### src/rtl/muldiv_pkg.sv
// rtl/muldiv_pkg.sv - shared encodings and defaults for the multiply/divide unit
package muldiv_pkg;

  localparam int WIDTH_DEF = 32;

  typedef enum logic [1:0] {
    OP_MULT  = 2'b00,
    OP_MULTU = 2'b01,
    OP_DIV   = 2'b10,
    OP_DIVU  = 2'b11
  } op_e;

  typedef enum logic [1:0] {
    IDLE = 2'b00,
    RUN  = 2'b01,
    FIX  = 2'b10
  } state_e;

endpackage

### src/rtl/muldiv_unit.sv
// rtl/muldiv_unit.sv - iterative MULT/MULTU/DIV/DIVU unit owning HI/LO
module muldiv_unit
  import muldiv_pkg::*;
#(
  parameter int WIDTH = WIDTH_DEF,
  parameter int CNT_W = 5
) (
  input  logic             clk,
  input  logic             rst_n,
  input  logic             start,
  input  logic [1:0]       op,
  input  logic [WIDTH-1:0] rs_val,
  input  logic [WIDTH-1:0] rt_val,
  input  logic             hi_we,
  input  logic             lo_we,
  input  logic [WIDTH-1:0] wdata,
  output logic             busy,
  output logic             done,
  output logic [WIDTH-1:0] hi,
  output logic [WIDTH-1:0] lo
);

  localparam logic [CNT_W-1:0] LAST_CNT = CNT_W'(WIDTH - 1);

  state_e           state_q, state_d;
  logic [CNT_W-1:0] cnt_q, cnt_d;
  logic             div_q, div_d;      // 1: divide, 0: multiply
  logic [WIDTH-1:0] b_q, b_d;          // multiplicand magnitude or divisor magnitude
  logic [WIDTH-1:0] rem_q, rem_d;      // product high half / partial remainder
  logic [WIDTH-1:0] quo_q, quo_d;      // multiplier bits / dividend-then-quotient
  logic [WIDTH-1:0] rs_raw_q, rs_raw_d; // original dividend, returned on divide by zero
  logic             neg_q, neg_d;      // negate product or quotient
  logic             rneg_q, rneg_d;    // negate remainder
  logic             dz_q, dz_d;        // divisor was zero
  logic [WIDTH-1:0] hi_q, hi_d;
  logic [WIDTH-1:0] lo_q, lo_d;
  logic             done_q, done_d;

  logic             sgn, rs_neg, rt_neg;
  logic [WIDTH-1:0] rs_mag, rt_mag;
  logic [WIDTH:0]   mul_sum;
  logic [WIDTH:0]   div_shift;
  logic             div_ge;
  logic [2*WIDTH-1:0] prod;

  // State register
  always_ff @(posedge clk or negedge rst_n) begin
    if (!rst_n) begin
      state_q <= IDLE;
    end else begin
      state_q <= state_d;
    end
  end

  // Datapath and HI/LO registers
  always_ff @(posedge clk or negedge rst_n) begin
    if (!rst_n) begin
      cnt_q    <= '0;
      div_q    <= 1'b0;
      b_q      <= '0;
      rem_q    <= '0;
      quo_q    <= '0;
      rs_raw_q <= '0;
      neg_q    <= 1'b0;
      rneg_q   <= 1'b0;
      dz_q     <= 1'b0;
      hi_q     <= '0;
      lo_q     <= '0;
      done_q   <= 1'b0;
    end else begin
      cnt_q    <= cnt_d;
      div_q    <= div_d;
      b_q      <= b_d;
      rem_q    <= rem_d;
      quo_q    <= quo_d;
      rs_raw_q <= rs_raw_d;
      neg_q    <= neg_d;
      rneg_q   <= rneg_d;
      dz_q     <= dz_d;
      hi_q     <= hi_d;
      lo_q     <= lo_d;
      done_q   <= done_d;
    end
  end

  // Next-state, one iteration step per RUN cycle, sign fix-up in FIX
  always_comb begin
    state_d   = state_q;
    cnt_d     = cnt_q;
    div_d     = div_q;
    b_d       = b_q;
    rem_d     = rem_q;
    quo_d     = quo_q;
    rs_raw_d  = rs_raw_q;
    neg_d     = neg_q;
    rneg_d    = rneg_q;
    dz_d      = dz_q;
    hi_d      = hi_q;
    lo_d      = lo_q;
    done_d    = 1'b0;
    sgn       = (op == OP_MULT) || (op == OP_DIV);
    rs_neg    = sgn & rs_val[WIDTH-1];
    rt_neg    = sgn & rt_val[WIDTH-1];
    rs_mag    = rs_neg ? (~rs_val + 1'b1) : rs_val;
    rt_mag    = rt_neg ? (~rt_val + 1'b1) : rt_val;
    mul_sum   = '0;
    div_shift = '0;
    div_ge    = 1'b0;
    prod      = '0;

    case (state_q)
      IDLE: begin
        // Direct HI/LO writes only land while idle; a start on the same edge
        // will overwrite them with its result later.
        if (hi_we) hi_d = wdata;
        if (lo_we) lo_d = wdata;
        if (start) begin
          state_d  = RUN;
          cnt_d    = '0;
          div_d    = op[1];
          rem_d    = '0;
          rs_raw_d = rs_val;
          neg_d    = rs_neg ^ rt_neg;
          rneg_d   = rs_neg;
          dz_d     = (rt_val == '0);
          if (op[1]) begin
            b_d   = rt_mag;
            quo_d = rs_mag;
          end else begin
            b_d   = rs_mag;
            quo_d = rt_mag;
          end
        end
      end

      RUN: begin
        if (!div_q) begin
          // Right-shifting shift-add: {rem,quo} converges to the product.
          mul_sum = {1'b0, rem_q} + (quo_q[0] ? {1'b0, b_q} : '0);
          rem_d   = mul_sum[WIDTH:1];
          quo_d   = {mul_sum[0], quo_q[WIDTH-1:1]};
        end else begin
          // Restoring division: shift in the next dividend bit, subtract if it fits.
          div_shift = {rem_q, quo_q[WIDTH-1]};
          div_ge    = (div_shift >= {1'b0, b_q});
          if (div_ge) begin
            rem_d = WIDTH'(div_shift - {1'b0, b_q});
          end else begin
            rem_d = div_shift[WIDTH-1:0];
          end
          quo_d = {quo_q[WIDTH-2:0], div_ge};
        end
        cnt_d = cnt_q + CNT_W'(1);
        if (cnt_q == LAST_CNT) state_d = FIX;
      end

      FIX: begin
        if (div_q) begin
          if (dz_q) begin
            hi_d = rs_raw_q;
            lo_d = '1;
          end else begin
            lo_d = neg_q  ? (~quo_q + 1'b1) : quo_q;
            hi_d = rneg_q ? (~rem_q + 1'b1) : rem_q;
          end
        end else begin
          prod = {rem_q, quo_q};
          if (neg_q) prod = ~prod + 1'b1;
          hi_d = prod[2*WIDTH-1:WIDTH];
          lo_d = prod[WIDTH-1:0];
        end
        done_d  = 1'b1;
        cnt_d   = '0;
        state_d = IDLE;
      end

      default: state_d = IDLE;
    endcase
  end

  assign busy = (state_q != IDLE);
  assign done = done_q;
  assign hi   = hi_q;
  assign lo   = lo_q;

endmodule

### config.mk
export PLATFORM = ihp-sg13g2
export DESIGN_NAME = muldiv_unit
export DESIGN_NICKNAME = d
export VERILOG_FILES = /design/src/rtl/muldiv_pkg.sv /design/src/rtl/muldiv_unit.sv
export SDC_FILE = /design/constraint.sdc
export NUM_CORES = 1
export LEC_CHECK = 0
export BUFFER_PORTS_ARGS = -buffer_cell sg13g2_buf_1
export CORE_ASPECT_RATIO = 0.7
export CORE_MARGIN = 24
export CORE_UTILIZATION = 61
export CTS_CLUSTER_DIAMETER = 40
export DETAILED_ROUTE_END_ITERATION = 8
export PLACE_DENSITY = 0.82
export SKIP_LAST_GASP = 1
export SLEW_MARGIN = 10
export SYNTH_ARGS = -nofsm -noshare
export SYNTH_HDL_FRONTEND = slang
export SYNTH_SLANG_ARGS = --single-unit
### constraint.sdc
create_clock -name clk -period 6.3 [get_ports clk]
set_input_delay 0.315 -clock clk [delete_from_list [all_inputs] [get_ports clk]]
set_output_delay 0.315 -clock clk [all_outputs]
set_load 0.03 [all_outputs]
==> flow_summary.json, run 1 <==
{
  "netlist.area_leader.share_pct": 30.67,
  "n_antenna_cell": 0,
  "initial_utilization_pct": 62.47,
  "worstMarginPinSlew_ns": 0.7519,
  "ant_nets": 0,
  "synth_seq_cells": 204,
  "avgViaCountPerCell": 7.167,
  "root_buffer": "buf_8",
  "die_w_um": 324.3,
  "power.leakage_nw": 1263,
  "slew_viol_final": 0,
  "yosys_most_used_dff": "dfrbpq_1",
  "worstPathMaxFanout": 8,
  "dr.pass1.iters": 5,
  "grt_start_max_net_pins": 9,
  "synth_cells": 2510,
  "grt_use_total_pct": 13.78,
  "use_metal2_pct": 33.22,
  "finalNonFillerCells": 2696,
  "max-slew-margin-rel_pct": 70.01,
  "min_period_ns": 3.543,
  "crit_required_ns": 6.48,
  "synth_compound_area_share_pct": 21.97,
  "grt-ovfl-total": 0,
  "io_buffers": 168,
  "synth_cell_type_count": 33,
  "clock_path_buffers": 3,
  "grt_pass1_wl_um": 129400,
  "drv_cap": 0,
  "drt_iter0_markers": 1751,
  "crit_path_start_kind": "flip-flop",
  "fin_crit_sh_pct": 56.24,
  "status": "complete, no violations",
  "final_nets": 2773,
  "die_h_um": 241.4,
  "syn2layout_area_growth_pct": 9.192,
  "cts_tree": "built",
  "drv_fanout": 0,
  "grtUsagemetal4_pct": 0.7174,
  "yosysMostFrequentCell": "o21ai_1",
  "hold_viol": 0,
  "synth_common_cells": "318 x o21ai_1, 284 x buf_1, 237 x nand2_1",
  "hpwl_um": 69620,
  "num_rows": 50,
  "grt_pass1_vias": 18370,
  "insertion_delay_ns": 0.32,
  "fin_skew_ns": 0.01432,
  "clkTransAtPathRegs_ns": 0.03,
  "mappedNetlistNets": 2613,
  "whs_path_depth": 3,
  "rsz0062_at_grt": "false",
  "arrival_ns": 3.72,
  "syn_area_mm2": 0.03259,
  "antenna_found_initial": 0,
  "pin_count": 169,
  "power_density_mw_per_mm2": 253.5,
  "cts_buffers": 43,
  "die_area_mm2": 0.07827,
  "place_congestion": 0.5756,
  "ctsHoldBuffers": 0,
  "dp_cells": 2625,
  "cts_resized": 0,
  "cts_setup_buffers": 0,
  "coreArea_mm2": 0.05216,
  "ys_top_cells_by_area": "dfrbpq_1 31%, o21ai_1 8.9%, xnor2_1 8.0%, buf_1 6.3%, nand2_1 5.3%",
  "worstSetupPathType": "reg -> reg",
  "syn-mean-instance-area_um2": 12.98,
  "num_tap_cells": 0,
  "clock_sinks": 204,
  "fin_tns_setup_ns": 0,
  "synthSimpleGateAreaFrac_pct": 21.94,
  "synthMuxAreaShare_pct": 4.399,
  "drt_wl_total_um": 85890,
  "dr_total_vias": 19320,
  "setup_viol": 0,
  "synth_xor_area_share_pct": 11.58,
  "yosysWarnings": 1,
  "metal3_usage_pct": 22.14,
  "cp-end-kind": "flip-flop",
  "ys_seq_area_share_pct": 30.67,
  "synth_comb_area_leader": "compound AO/OA/AOI/OAI gates",
  "fill_cells": 2507,
  "synth_top_area_cell": "dfrbpq_1",
  "routedWlPerCell_um": 31.86,
  "reg2reg_depth": 15,
  "htree_num_levels": 3,
  "fmax_mhz": 282.2,
  "irDropWorstVdd_mv": 6.164,
  "busiest_layer": "Metal2",
  "layout-drive-gt1-share_pct": 2.856,
  "drcViolationCount": 0,
  "hold_path_class": "in -> reg"
}
==> final cells by class <==
cell class                      instances  area [µm²]  area share [%]
Inverter                              107       582.4           1.637
Clock buffer                           57        2215           6.226
Sequential cell                       204        9994           28.08
Timing Repair Buffer                  436        3164           8.893
Multi-Input combinational cell       1878       19520           54.85
Clock inverter                         14       108.9          0.3059
==> registers in the layout (all words and copies together), names as in the netlist <==
signal and cells:
div_q 1, state_q 2, rs_raw_q 32, quo_q 32
dz_q 1, done 1, rem_q 32, cnt_q 5
neg_q 1, lo 32, rneg_q 1, hi 32
b_q 32
==> path summary, 6_finish.rpt <==
| kind | start | to | slack [ns] |
|---|---|---|---|
| hold reg to reg | rs_raw_q[4]$_DFFE_PN0P_ | rs_raw_q[4]$_DFFE_PN0P_ | 0.29 |
| min in group asynchronous | rst_n | cnt_q[0]$_DFFE_PN0P_ | 0.38 |
| hold / removal | wdata[27] | lo[27]$_DFFE_PN0P_ | 0.22 |
| max in group asynchronous | rst_n | rem_q[28]$_DFFE_PN0P_ | 4.61 |
| setup reg to reg | quo_q[1]$_DFFE_PN0P_ | hi[4]$_DFFE_PN0P_ | 2.76 |
| setup / recovery | quo_q[1]$_DFFE_PN0P_ | hi[4]$_DFFE_PN0P_ | 2.76 |
==> layer usage <==
metal   wire (µm)  vias to the layer above  part of all wire [%]
Metal4       7262                       57                   8.5
Metal5        847                        -                  0.99
Metal2      39770                     9008                    46
Metal1          -                     9023                     -
Metal3      38010                     1235                    44
==> layout by cell type (no fill, tap or decap), drive strengths merged <==
master and instances:
buf 493, o21ai 318, nand2 238, nor2 208, dfrbpq 204, xnor2 180, a21oi 166, inv 121
a221oi 86, xor2 80, nand2b 80, mux2 79, a22oi 71, nor3 67, a21o 59, nand3 46
and2 39, or2 35, nor2b 33, nor4 24, or3 21, nand4 18, or4 10, nand3b 10
and3 8, and4 2
==> stage by stage <==
step                      power, mW  hold slack (ns)  worst slack [ns]  instance area, µm²  utilization, %
after global placement        7.092           0.2736             3.021               33260           63.76
after floorplan               6.215           0.2604             3.410               32590               -
final                         9.021           0.2207             2.757               35580           68.22
after global routing          9.499           0.1960             2.551               35580           68.22
after detailed placement      7.261           0.2806             2.872               33260           63.76
after CTS                     8.913           0.1866             2.839               35580           68.22
==> power breakdown <==
group          internal [mW]  switching (mW)
clock                   1.13           0.494
combinational           1.71            2.62
sequential              2.64           0.431
total                   5.47            3.55
==> worst max-delay path, stage by stage, from the launching register on <==
cell and delay [ns]:
dfrbpq_1 0.25, or4_1 0.33, nor4_2 0.20, nand3_1 0.24
or4_1 0.31, or4_1 0.26, or4_1 0.23, or3_1 0.20
or3_1 0.25, or3_1 0.28, buf_1 0.16, buf_1 0.18
o21ai_1 0.14, xnor2_1 0.11, o21ai_1 0.16, a22oi_1 0.10
==> kinds of logic after synthesis <==
kind of cell / count (synthesis)
buf+inv: 428
simple gates: 839
mux: 79
compound gates: 700
xor+xnor: 260
flops: 204
No activity file was read; power rests on OpenSTA's default activity.
==> run 2, diff against run 1 <==
==> constraint.sdc (replaced) <==
create_clock -name clk -period 3.5 [get_ports clk]
set_input_delay 0.175 -clock clk [delete_from_list [all_inputs] [get_ports clk]]
set_output_delay 0.175 -clock clk [all_outputs]
set_load 0.03 [all_outputs]
==> run 2 against run 1 <==
Compared with the run above: critical path depth decreased by 1; design area grew 1.1%; via count up 1.5%; critical path type unchanged; critical endpoint unchanged; largest cell class unchanged.
==> flow_summary.json, run 2 (synthesis gave the netlist of run 1 again) <==
{
  "status": "complete, no violations",
  "final_common_cell": "buf_1",
  "arrival_ns": 3.48,
  "irDropWorstVdd_mv": 10.83,
  "multi_input_area_mm2": 0.01953,
  "clock_sinks": 204,
  "layout-drive-gt1-share_pct": 3.028,
  "dr.pass1.iters": 6,
  "clkTransAtPathRegs_ns": 0.03,
  "cp-end-kind": "flip-flop",
  "fin_skew_ns": 0.01197,
  "drcViolationCount": 0,
  "clock_path_buffers": 3,
  "hpwl_um": 69690,
  "whs_endpoint": "hi[15]$_DFFE_PN0P_",
  "seq_area_mm2": 0.009994,
  "grt-ovfl-total": 0,
  "die_w_um": 324.3,
  "grt_start_max_net_pins": 9,
  "dr_total_vias": 19620,
  "routedWlPerCell_um": 32.16,
  "final_nets": 2788,
  "initial_utilization_pct": 62.47,
  "place_congestion": 0.5690,
  "num_tap_cells": 0,
  "final_cell_mix": "442 x buf_1, 318 x o21ai_1, 237 x nand2_1",
  "coreArea_mm2": 0.05216,
  "worstMarginPinSlew_ns": 0.6892,
  "hold_start": "wdata[15]",
  "syn2layout_area_growth_pct": 10.37,
  "ant_nets": 0,
  "drt_iter0_markers": 1976,
  "min_period_ns": 3.297,
  "grt_pass1_vias": 18310,
  "fmax_mhz": 303.3,
  "power.leakage_nw": 1244,
  "hold_viol": 0,
  "pin_count": 169,
  "grt_pass1_wl_um": 130600,
  "drv_fanout": 0,
  "root_buffer": "buf_8",
  "reg2reg_depth": 14,
  "slew_viol_final": 0,
  "cts_buffers": 48,
  "htree_num_levels": 3,
  "r2r-end": "hi[4]$_DFFE_PN0P_",
  "fin_tns_setup_ns": 0,
  "antenna_found_initial": 0,
  "die_h_um": 241.4,
  "avgViaCountPerCell": 7.244,
  "power_density_mw_per_mm2": 463.3,
  "insertion_delay_ns": 0.32,
  "ctsHoldBuffers": 0,
  "whs_path_depth": 3,
  "fill_cells": 2510,
  "max-slew-margin-rel_pct": 72.51,
  "r2r_slack_ns": 0.20,
  "num_rows": 50,
  "crit_required_ns": 3.68,
  "die_area_mm2": 0.07827,
  "io_buffers": 168,
  "worstSetupPathType": "reg -> reg",
  "worstPathMaxFanout": 8,
  "cts_tree": "built",
  "setup_viol": 0,
  "crit_path_start_kind": "flip-flop",
  "rsz0062_at_grt": "false",
  "n_antenna_cell": 0,
  "drt_wl_total_um": 87090,
  "worstReg2RegStart": "quo_q[0]$_DFFE_PN0P_",
  "fin_crit_sh_pct": 94.19,
  "drv_cap": 0,
  "grt_use_total_pct": 13.94,
  "hold_path_class": "in -> reg",
  "fin_util_pct": 68.95
}
[run 2: layout make-up]
cell class,count,share of cell area (%)
Clock buffer,62,7.032
Clock inverter,11,0.2421
Inverter,107,1.619
Multi-Input combinational cell,1878,54.29
Sequential cell,204,27.78
Timing Repair Buffer,446,9.034
[run 2: per-layer routing]
metal / track usage [%] / routed length, µm / vias up
Metal5: 0 / 401 / -
Metal2: 33.31 / 39390 / 9174
Metal4: 0.9511 / 7952 / 52
Metal3: 22.69 / 39350 / 1354
Metal1: - / - / 9036
[run 2: per-stage QoR]
stage / setup slack [ns] / cells / instance area [µm²] / hold WS (ns) / total power [mW]
after detailed placement: 0.1972 / 2635 / 33350 / 0.2866 / 13.12
after floorplan: 0.6098 / 2510 / 32590 / 0.2604 / 11.19
after CTS: 0.1975 / 2708 / 35960 / 0.05633 / 16.44
after global placement: 0.3376 / 2635 / 33350 / 0.2767 / 12.79
after global routing: 0.02314 / 2708 / 35970 / 0.06602 / 17.50
final: 0.2033 / 2708 / 35970 / 0.08246 / 16.66
[run 2: worst max-delay path by stage]
stage	slack (ns)	to	start	cells after the start
after floorplan	0.61	hi[31]$_DFFE_PN0P_	quo_q[1]$_DFFE_PN0P_	23
after global placement	0.34	hi[6]$_DFFE_PN0P_	quo_q[0]$_DFFE_PN0P_	14
after global routing	0.02	hi[4]$_DFFE_PN0P_	quo_q[0]$_DFFE_PN0P_	14
after detailed placement	0.20	hi[8]$_DFFE_PN0P_	quo_q[0]$_DFFE_PN0P_	13
final	0.20	hi[4]$_DFFE_PN0P_	quo_q[0]$_DFFE_PN0P_	14
after CTS	0.20	hi[12]$_DFFE_PN0P_	quo_q[0]$_DFFE_PN0P_	13
[run 2: what timing repair did]
action	CTS	global route
setup buffers	0	0
resized for setup	0	1
endpoints found under the setup margin	0	6
[run 2: power breakdown]
group | switching (mW) | internal (mW)
combinational | 4.73 | 3.08
sequential | 0.827 | 4.75
clock | 0.963 | 2.31
[run 2: worst max-delay path, stage by stage (launching register included)]
cell	delay, ns
dfrbpq_1	0.25
or4_1	0.29
nor4_2	0.18
nand3_1	0.22
or4_1	0.29
or4_1	0.23
or4_1	0.25
or3_1	0.19
or3_1	0.25
or3_1	0.30
buf_1	0.22
o21ai_1	0.14
xnor2_1	0.09
o21ai_1	0.14
a22oi_1	0.10
==> run 3, diff against run 2 <==
--- a/config.mk
+++ b/config.mk
@@ -11,7 +11,7 @@
 export CORE_UTILIZATION = 61
 export CTS_CLUSTER_DIAMETER = 40
 export DETAILED_ROUTE_END_ITERATION = 8
-export PLACE_DENSITY = 0.82
+export PLACE_DENSITY_LB_ADDON = 0.1
 export SKIP_LAST_GASP = 1
 export SLEW_MARGIN = 10
 export SYNTH_ARGS = -nofsm -noshare
==> run 3 against run 2 <==
Compared with the run above: routed wire length is 1.1% lower; setup slack lost 0.012 ns; sequential power barely moved; utilization decreased by 0.11 points; non-clock buffer count rose by 7; first-iteration DRC count shrank 14%; clock skew up 0.0019 ns; combinational power fell by 0.6%; critical endpoint is now hi[6]$_DFFE_PN0P_; largest cell class unchanged.
==> flow_summary.json, run 3 (synthesis gave the netlist of run 1 again) <==
{
  "routedWlPerCell_um": 31.66,
  "final_nets": 2796,
  "fin_crit_sh_pct": 94.54,
  "grt_pass1_vias": 18300,
  "cts_setup_buffers": 0,
  "drv_fanout": 0,
  "clock_path_buffers": 3,
  "switchingPower_mw": 6.456,
  "cpMostUsedCell": "or4_1",
  "power_density_mw_per_mm2": 457.9,
  "cts_buffers": 49,
  "hold_start": "rs_val[7]",
  "die_area_mm2": 0.07827,
  "whs_path_depth": 2,
  "switching_share_pct": 39.27,
  "place_congestion": 0.5687,
  "crit_path_start_kind": "flip-flop",
  "cp_slowest_cell": "nor3_1",
  "fill_cells": 2682,
  "root_buffer": "buf_8",
  "dr.pass1.iters": 5,
  "clkTransAtPathRegs_ns": 0.03,
  "ctsHoldBuffers": 0,
  "critPathTopFamily": "simple AND/OR/NAND/NOR gates",
  "grt_use_total_pct": 13.92,
  "syn2layout_area_growth_pct": 10.20,
  "fin_skew_ns": 0.01390,
  "drt_iter0_markers": 1702,
  "worstMarginPinSlew_ns": 0.5202,
  "worstSetupPathType": "reg -> reg",
  "hpwl_um": 70840,
  "layout-drive-gt1-share_pct": 3.197,
  "pin_count": 169,
  "wl_metal2_um": 40160,
  "setup_viol": 0,
  "dr_total_vias": 18760,
  "min_period_ns": 3.309,
  "cts_tree": "built",
  "drcViolationCount": 0,
  "crit_buf_inv": 2,
  "status": "complete, no violations",
  "drt_wl_total_um": 86150,
  "r2r-end": "hi[6]$_DFFE_PN0P_",
  "arrival_ns": 3.50,
  "grt_start_max_net_pins": 9,
  "whs_endpoint": "rs_raw_q[7]$_DFFE_PN0P_",
  "grt-ovfl-total": 0,
  "antenna_found_initial": 0,
  "final_common_cell": "buf_1",
  "whs_ns": 0.09739,
  "drv_cap": 0,
  "num_tap_cells": 0,
  "irDropWorstVdd_mv": 15.60,
  "die_w_um": 324.3,
  "slowest_delay_ns": 0.37,
  "worstReg2RegStart": "quo_q[0]$_DFFE_PN0P_",
  "stdcell_area_mm2": 0.03591,
  "max-slew-margin-rel_pct": 79.25,
  "die_h_um": 241.4,
  "power_frac_clock_pct": 18.9,
  "final_cell_mix": "446 x buf_1, 318 x o21ai_1, 237 x nand2_1",
  "ant_nets": 0,
  "cts_resized": 0,
  "fmax_mhz": 302.2,
  "htree_num_levels": 3,
  "insertion_delay_ns": 0.32,
  "n_antenna_cell": 0,
  "hold_path_class": "in -> reg",
  "grt_pass1_wl_um": 130100,
  "r2r_slack_ns": 0.19,
  "fin_tns_setup_ns": 0,
  "power.leakage_nw": 1210,
  "p_int_mw": 9.985,
  "slew_viol_final": 0,
  "num_rows": 50,
  "rsz0062_at_grt": "false",
  "worstPathMaxFanout": 7,
  "avgViaCountPerCell": 6.893,
  "dr_wl_metal3_um": 40420,
  "clock_sinks": 204,
  "coreArea_mm2": 0.05216,
  "cp-end-kind": "flip-flop",
  "combPwrFrac_pct": 47.2,
  "seq_power_share_pct": 33.9,
  "crit_required_ns": 3.69,
  "initial_utilization_pct": 62.47,
  "placed_area_mm2": 0.03336,
  "wl_metal4_um": 5322,
  "crit_path_cell_trace": "or4_1 > nor4_2 > nand3_1 > buf_4 > or4_1 > or4_1 > or4_1 > or3_1 > or3_1 > nor3_1 > buf_1 > a21oi_1 > xor2_1 > o21ai_1 > o21ai_1",
  "hold_viol": 0,
  "io_buffers": 168,
  "total_power_mw": 16.44,
  "reg2reg_depth": 15
}
run 3: worst max path at each step:
stage,from,to,slack [ns],depth (start not counted)
after global placement,quo_q[0]$_DFFE_PN0P_,hi[4]$_DFFE_PN0P_,0.37,15
after global routing,quo_q[0]$_DFFE_PN0P_,hi[6]$_DFFE_PN0P_,0.04,15
after CTS,quo_q[0]$_DFFE_PN0P_,hi[6]$_DFFE_PN0P_,0.21,14
final,quo_q[0]$_DFFE_PN0P_,hi[6]$_DFFE_PN0P_,0.19,15
after detailed placement,quo_q[0]$_DFFE_PN0P_,hi[6]$_DFFE_PN0P_,0.23,14
after floorplan,quo_q[1]$_DFFE_PN0P_,hi[31]$_DFFE_PN0P_,0.61,23
run 3: through the flow:
step,util [%],cells,worst slack [ns]
after CTS,68.76,2716,0.2082
after global placement,63.95,2637,0.3687
after floorplan,-,2510,0.6098
after global routing,68.85,2721,0.04127
final,68.85,2721,0.1910
after detailed placement,63.95,2637,0.2291
run 3: worst register-to-register path, stage delays in order, from the launching register on:
cell and delay, ns:
dfrbpq_1 0.25, or4_1 0.29, nor4_2 0.19, nand3_1 0.13, buf_4 0.10, or4_1 0.23, or4_1 0.25, or4_1 0.24
or3_1 0.19, or3_1 0.25, nor3_1 0.37, buf_1 0.27, a21oi_1 0.12, xor2_1 0.11, o21ai_1 0.13, o21ai_1 0.08
run 3: power groups by stage:
stage / Sequential (mW) / Combinational (mW) / Clock, mW
after floorplan: 5.27 / 5.92 / 0
after global placement: 5.55 / 7.39 / 0
after detailed placement: 5.57 / 7.57 / 0
after CTS: 5.55 / 7.63 / 3.09
after global routing: 5.66 / 8.50 / 3.19
final: 5.58 / 7.76 / 3.11
run 3: final cells by class:
class	count	area (µm²)	share of cell area [%]
clock inverters	23	183.3	0.5103
repair buffers	453	3311	9.220
clock buffers	56	2322	6.467
inverters	107	582.4	1.622
flip-flops and latches	204	9994	27.83
multi-input cells	1878	19520	54.35
run 3: layer usage:
| layer | vias to the layer above | GRT usage (%) | part of all wire [%] |
|---|---|---|---|
| Metal4 | 26 | 0.6142 | 6.2 |
| Metal3 | 808 | 23.44 | 47 |
| Metal2 | 8861 | 32.51 | 47 |
| Metal5 | - | 0.08192 | 0.29 |
| Metal1 | 9060 | - | - |
